===== config.mk =====
export PLATFORM = asap7
export DESIGN_NAME = adc_scan_sequencer
export DESIGN_NICKNAME = d
export VERILOG_FILES = /design/src/rtl/adc_scan_pkg.sv /design/src/rtl/adc_scan_next_chan.sv /design/src/rtl/adc_scan_sequencer.sv
export SDC_FILE = /design/constraint.sdc
export NUM_CORES = 1
export LEC_CHECK = 0
export BUFFER_PORTS_ARGS = -buffer_cell BUFx2_ASAP7_75t_R
export CAP_MARGIN = 20
export CELL_PAD_IN_SITES_DETAIL_PLACEMENT = 0
export CELL_PAD_IN_SITES_GLOBAL_PLACEMENT = 2
export CORE_AREA = 1 1 10.2 10.4
export CORNER = BC
export DETAILED_ROUTE_END_ITERATION = 8
export DIE_AREA = 0 0 11.2 11.4
export GPL_TIMING_DRIVEN = 0
export PLACE_DENSITY = 0.78
export SLEW_MARGIN = 10
export SYNTH_ARGS = -nofsm -noshare
export SYNTH_HDL_FRONTEND = slang
export SYNTH_SLANG_ARGS = --single-unit

===== constraint.sdc =====
# times in ps, capacitances in fF
create_clock -name clk_i -period 195 [get_ports clk_i]
set_input_delay 39 -clock clk_i [delete_from_list [all_inputs] [get_ports clk_i]]
set_output_delay 39 -clock clk_i [all_outputs]
set_load 2 [all_outputs]

===== src/rtl/adc_scan_pkg.sv =====
// Shared types and helpers for the ADC round-robin scan sequencer.
// Channel index width is fixed at 3 bits (up to 8 channels).
package adc_scan_pkg;

   localparam int CHAN_W     = 3;
   localparam int DEFAULT_DW = 12;

   typedef enum logic [1:0] {
      ST_IDLE  = 2'd0,
      ST_PRIME = 2'd1,
      ST_SCAN  = 2'd2
   } state_e;

   // Lowest set bit of mask; 0 when mask is empty.
   function automatic logic [CHAN_W-1:0] first_chan(input logic [7:0] mask);
      logic [CHAN_W-1:0] r;
      r = '0;
      for (int i = 7; i >= 0; i--) begin
         if (mask[i]) r = CHAN_W'(i);
      end
      return r;
   endfunction

   // Highest set bit of mask; 0 when mask is empty.
   function automatic logic [CHAN_W-1:0] highest_chan(input logic [7:0] mask);
      logic [CHAN_W-1:0] r;
      r = '0;
      for (int i = 0; i < 8; i++) begin
         if (mask[i]) r = CHAN_W'(i);
      end
      return r;
   endfunction

endpackage


===== src/rtl/adc_scan_next_chan.sv =====
// Wrap-around priority picker: lowest enabled channel above cur_i, else lowest enabled.
// Purely combinational; a lone enabled channel picks itself.
module adc_scan_next_chan
   import adc_scan_pkg::*;
#(
   parameter int NCHAN = 2
) (
   input  logic [CHAN_W-1:0] cur_i,
   input  logic [NCHAN-1:0]  mask_i,
   output logic [CHAN_W-1:0] nxt_o
);

   logic [7:0] mask_ext;
   logic [7:0] above;

   assign mask_ext = 8'(mask_i);

   always_comb begin
      above = '0;
      for (int i = 0; i < 8; i++) begin
         above[i] = mask_ext[i] && (i > int'(cur_i));
      end
      if (above != 8'd0) nxt_o = first_chan(above);
      else               nxt_o = first_chan(mask_ext);
   end

endmodule


===== src/rtl/adc_scan_sequencer.sv =====
// Round-robin channel scheduler for the serial ADC driver; results land one frame late in a bank
// read through a 1-cycle registered port. ADC_SCAN_AVG_EN enables per-channel 2^AVG_LOG2 averaging.
module adc_scan_sequencer
   import adc_scan_pkg::*;
#(
   parameter int NCHAN = 2,
   parameter int DW    = DEFAULT_DW
`ifdef ADC_SCAN_AVG_EN
   ,parameter int AVG_LOG2 = 2
`endif
) (
   input  logic              clk_i,
   input  logic              rst_ni,
   input  logic              enable_i,
   input  logic [NCHAN-1:0]  chan_mask_i,
   input  logic              adc_ready_i,
   input  logic [DW-1:0]     adc_data_i,
   output logic [CHAN_W-1:0] adc_channel_o,
   input  logic [CHAN_W-1:0] rd_addr_i,
   output logic [DW-1:0]     rd_data_o,
   output logic [NCHAN-1:0]  res_valid_o,
   output logic              scan_done_o,
   output logic              busy_o
);

   state_e            state_q, state_d;
   logic              adc_ready_q, enable_q;
   logic [CHAN_W-1:0] chan_q, chan_d;
   logic [CHAN_W-1:0] tag_q, tag_d;
   logic              tag_vld_q, tag_vld_d;
   logic [DW-1:0]     bank_q [NCHAN];
   logic [NCHAN-1:0]  vld_q;
   logic              scan_done_q;
   logic [DW-1:0]     rd_data_q, rd_d;

   logic              fe, en_rise, mask_any, wr, commit;
   logic [CHAN_W-1:0] pick_cur, pick_nxt;
   logic [DW-1:0]     wr_dat;

   assign fe       = adc_ready_i & ~adc_ready_q;
   assign en_rise  = enable_i & ~enable_q;
   assign mask_any = |chan_mask_i;

   // One picker serves both the IDLE load (search from the top) and the per-frame step.
   assign pick_cur = (state_q == ST_IDLE) ? CHAN_W'(NCHAN - 1) : chan_q;

   adc_scan_next_chan #(.NCHAN(NCHAN)) u_next_chan (
      .cur_i  (pick_cur),
      .mask_i (chan_mask_i),
      .nxt_o  (pick_nxt)
   );

   always_comb begin
      state_d   = state_q;
      chan_d    = chan_q;
      tag_d     = tag_q;
      tag_vld_d = tag_vld_q;
      wr        = 1'b0;
      if (!enable_i) begin
         state_d   = ST_IDLE;
         tag_vld_d = 1'b0;
      end else begin
         case (state_q)
            ST_IDLE: begin
               if (mask_any) begin
                  chan_d  = pick_nxt;
                  state_d = ST_PRIME;
               end
            end
            ST_PRIME: begin
               if (fe) begin
                  if (mask_any) begin
                     tag_d     = chan_q;
                     tag_vld_d = 1'b1;
                     chan_d    = pick_nxt;
                     state_d   = ST_SCAN;
                  end else begin
                     state_d = ST_IDLE;
                  end
               end
            end
            ST_SCAN: begin
               if (fe) begin
                  wr = tag_vld_q;
                  if (mask_any) begin
                     tag_d  = chan_q;
                     chan_d = pick_nxt;
                  end else begin
                     state_d   = ST_IDLE;
                     tag_vld_d = 1'b0;
                  end
               end
            end
            default: state_d = ST_IDLE;
         endcase
      end
   end

   always_ff @(posedge clk_i or negedge rst_ni) begin
      if (!rst_ni) begin
         state_q     <= ST_IDLE;
         adc_ready_q <= 1'b0;
         enable_q    <= 1'b0;
         chan_q      <= '0;
         tag_q       <= '0;
         tag_vld_q   <= 1'b0;
      end else begin
         state_q     <= state_d;
         adc_ready_q <= adc_ready_i;
         enable_q    <= enable_i;
         chan_q      <= chan_d;
         tag_q       <= tag_d;
         tag_vld_q   <= tag_vld_d;
      end
   end

`ifdef ADC_SCAN_AVG_EN
   localparam int AW = DW + AVG_LOG2;

   logic [AW-1:0]       acc_q [NCHAN];
   logic [AVG_LOG2-1:0] cnt_q [NCHAN];
   logic [AW-1:0]       acc_sel, acc_sum;
   logic [AVG_LOG2-1:0] cnt_sel;

   always_comb begin
      acc_sel = '0;
      cnt_sel = '0;
      for (int i = 0; i < NCHAN; i++) begin
         if (tag_q == CHAN_W'(i)) begin
            acc_sel = acc_q[i];
            cnt_sel = cnt_q[i];
         end
      end
   end

   assign acc_sum = acc_sel + AW'(adc_data_i);
   assign commit  = wr & (&cnt_sel);
   assign wr_dat  = acc_sum[AW-1:AVG_LOG2];

   always_ff @(posedge clk_i or negedge rst_ni) begin
      if (!rst_ni) begin
         for (int i = 0; i < NCHAN; i++) begin
            acc_q[i] <= '0;
            cnt_q[i] <= '0;
         end
      end else if (en_rise) begin
         for (int i = 0; i < NCHAN; i++) begin
            acc_q[i] <= '0;
            cnt_q[i] <= '0;
         end
      end else if (wr) begin
         for (int i = 0; i < NCHAN; i++) begin
            if (tag_q == CHAN_W'(i)) begin
               if (&cnt_q[i]) begin
                  acc_q[i] <= '0;
                  cnt_q[i] <= '0;
               end else begin
                  acc_q[i] <= acc_sum;
                  cnt_q[i] <= cnt_q[i] + 1'b1;
               end
            end
         end
      end
   end
`else
   assign commit = wr;
   assign wr_dat = adc_data_i;
`endif

   // Out-of-range addresses match no entry and read as zero.
   always_comb begin
      rd_d = '0;
      for (int i = 0; i < NCHAN; i++) begin
         if (rd_addr_i == CHAN_W'(i)) rd_d = bank_q[i];
      end
   end

   always_ff @(posedge clk_i or negedge rst_ni) begin
      if (!rst_ni) begin
         for (int i = 0; i < NCHAN; i++) bank_q[i] <= '0;
         vld_q       <= '0;
         scan_done_q <= 1'b0;
         rd_data_q   <= '0;
      end else begin
         scan_done_q <= commit && (tag_q == highest_chan(8'(chan_mask_i)));
         rd_data_q   <= rd_d;
         if (en_rise) begin
            vld_q <= '0;
         end
         for (int i = 0; i < NCHAN; i++) begin
            if (commit && tag_q == CHAN_W'(i)) begin
               bank_q[i] <= wr_dat;
               vld_q[i]  <= 1'b1;
            end
         end
      end
   end

   assign adc_channel_o = chan_q;
   assign rd_data_o     = rd_data_q;
   assign res_valid_o   = vld_q;
   assign scan_done_o   = scan_done_q;
   assign busy_o        = (state_q != ST_IDLE);

endmodule


==> flow_summary.yaml <==
status:
  status: "finished, final reports clean"
logic_synthesis:
  synth-seq-cells: 46
  mean_cell_area_of_the_mapped_netlist_sq_um: 0.154
  synthDominantCellAreaShare_pct: 56.1
  yosysWarnings: 1
  synth_top_cell_by_area: "DFFASRHQNx1_ASAP7_75t_R"
  syn-instance-count: 202
  ys_seq_area_share_pct: 56.1
  synthTopCellsByArea: "DFFASRHQNx1_ASAP7_75t_R, INVx1_ASAP7_75t_R, OAI22x1_ASAP7_75t_R, OA21x2_ASAP7_75t_R, AND3x1_ASAP7_75t_R"
  syn-cell-area_sq_um: 31.1
  yosys.cell_types.count: 25
power:
  peakVddDrop_uv: 4430
  power_mw: 0.543
  power_density_nw_per_um2: 14100
  p_leak_nw: 18.0
detailed_routing:
  drt_first_pass_iters: 2
  highest_layer: "M5"
  post-route-drc-count: 0
  vias_per_cell: 5.61
  detail_route.wl_per_cell_microns: 1.56
  wl_m2_microns: 211
  m3_wl_post_dr_microns: 276
  m4RoutedLength_microns: 49
  antenna_violating_nets_post_route: 0
  drt-total-wl_microns: 560
  drt_first_iter_violations: 65
  num_vias: 2018
timing:
  setup_ws_ps: 7.08
  fin_tns_setup_ps: 0
  grt_setup_unrepaired: "no"
  timing.clock.skew_ps: 2.90
  final_period_demand_of_the_worst_path_ps: 188
  maxSlewHeadroom_pct: 49.1
  hold-worst-slack_ps: 2.52
  final_max_slew_viol_count: 0
  setup-violations-final: 0
  finalHoldViolations: 0
  fin_crit_sh_pct: 96.4
  timing.fmax_mhz: 5320
  worst-slew-pin-transition_ps: 163
clock_tree:
  clkSinkCount: 46
  root_buffer: "BUFx2_ASAP7_75t_R"
  post-cts-setup-buffers: 0
  htree_levels: 2
  tritoncts_clock_tree: "built"
  clock_latency_late_sink_ps: 39
  cts_buffer_depth: 2
  cts_buffers: 5
  worst_setup_hold_path_clk_slew_ps: 28
finish:
  final_cells: 360
  count_of_inserted_antenna_diode_cells: 0
  area_growth_pct: 23.5
  storage_cell_area_sq_um: 17.4
  layout.filler_cells: 462
  final_design_area_no_fill_sq_um: 38.4
  final_nets: 314
  post-route-util_pct: 45.8
  fraction_of_layout_instances_using_a_drive_strength_above_1_pct: 31.2
  multiInputGateArea_sq_um: 10.1
setup_path:
  worst_setup_path_end_kind: "output port"
  cp.required_ps: 156
  worstSetupPathType: "register to output port"
  worstPathMaxFanout: 8
  timing.critical_path.from_type: "register"
  wp_data_arrival_ps: 149
die:
  num_io_pins: 40
  fp.dieW_microns: 11.2
  core.rowCount: 34
  floorplan.die_area_sq_um: 128
  core_sq_um: 83.8
  floorplan.initialDensity_pct: 37.1
  die_h_microns: 11.4
grt:
  grt_start_max_net_pins: 47
  grt_overflow: 0
  first_global_vias: 1996
  groute.usage.overall_pct: 5.65
  grt_first_pass_wirelength_microns: 931
hold_path:
  hold_path_class: "input port to register"
place:
  dpl_worst_slack_ps: 16.3
  place_area_sq_um: 37.8
  port_buffers: 37
  hpwl_detailed_microns: 393
  dp.cells: 353
  replace_congestion: 0.502
flow_run:
  number_of_max_capacitance_violations_reported: 0
## state kept, by name (all words and copies together), names as in the netlist
| register | flops |
|---|---|
| enable_q | 1 |
| scan_done_o | 1 |
| bank_q | 24 |
| tag_vld_q | 1 |
| adc_channel_o | 1 |
| state_q | 2 |
| res_valid_o | 2 |
| adc_ready_q | 1 |
| rd_data_o | 12 |
| tag_q | 1 |
## per-layer routing
layer,up-vias,global-route usage (%)
M7,-,0
M3,93,11.4
M5,0,2.04
M2,1118,12.0
M6,0,0
M1,780,-
M4,27,2.32
## critical path, stage by stage, from the launching register on
cell                     delay (ps)
DFFASRHQNx1_ASAP7_75t_R          68
NAND2x1_ASAP7_75t_R              22
BUFx2_ASAP7_75t_R                19
## worst paths after layout
check / startpoint / to / slack, ps / depth (start not counted)
worst max-delay path: state_q[0] / busy_o / 7 / 2
worst min-delay path: enable_i / enable_q / 3 / 1
worst max register to register: state_q[0] / bank_q[18] / 11 / 5
worst min register to register: bank_q[10] / rd_data_o[10] / 36 / 1
max in group asynchronous: rst_ni / rd_data_o[2] / 136 / 1
min in group asynchronous: rst_ni / bank_q[5] / 19 / 1
## synth_stat cells (all sizes together)
master and instances:
INV 47, DFFASRHQN 46, OA21 17, AND3 15, OR3 15, AO21 13
OAI22 13, BUF 12, AND2 6, NAND2 3, OA211 2, OAI21 2
XOR2 2, AND5 1, AO22 1, AO32 1, AOI21 1, NOR2 1
OR2 1, OR5 1, TIEHI 1, TIELO 1
## power by group
part / leakage (nW) / switching, mW / internal, mW
Sequential: 4.69 / 0.0109 / 0.223
Clock: 0.370 / 0.106 / 0.0581
Combinational: 12.9 / 0.0870 / 0.0580
Total: 18.0 / 0.204 / 0.339
## logic make-up (layout without fill, tap and decap cells)
logic type / after synthesis / after routing / share of synthesized area, %
buffers and inverters: 59 / 103 / 11.2
xor gates and xnor gates: 2 / 2 / 1.03
and+or+nand+nor: 43 / 43 / 13.5
DFF: 46 / 46 / 56.1
AOI/OAI and AO/OA: 50 / 50 / 18.0
other: 2 / 48 / 0.281
## layout make-up
class	count	share of cell area, %
multi-input cells	95	26.3
clock buffers	6	1.40
flip-flops and latches	46	45.4
repair buffers	38	7.21
plain buffers	12	3.61
well taps	68	5.16
tie cells	48	5.47
inverters	47	5.43
## cells in the final DEF, fill, tap and decap left out, drive strengths merged, types with 3 or more instances in the layout
cell type / instances
OAI22: 13
TIEHI: 46
NAND2: 3
BUF: 56
AND2: 6
OA21: 17
AO21: 13
AND3: 15
INV: 47
OR3: 15
DFFASRHQN: 46
## timing repair
| action | CTS | global route |
|---|---|---|
| endpoints found under the hold margin | 1 | 0 |
| gates resized for setup | 0 | 0 |
| hold buffers | 1 | 0 |
(Power assumes the default switching activity.)
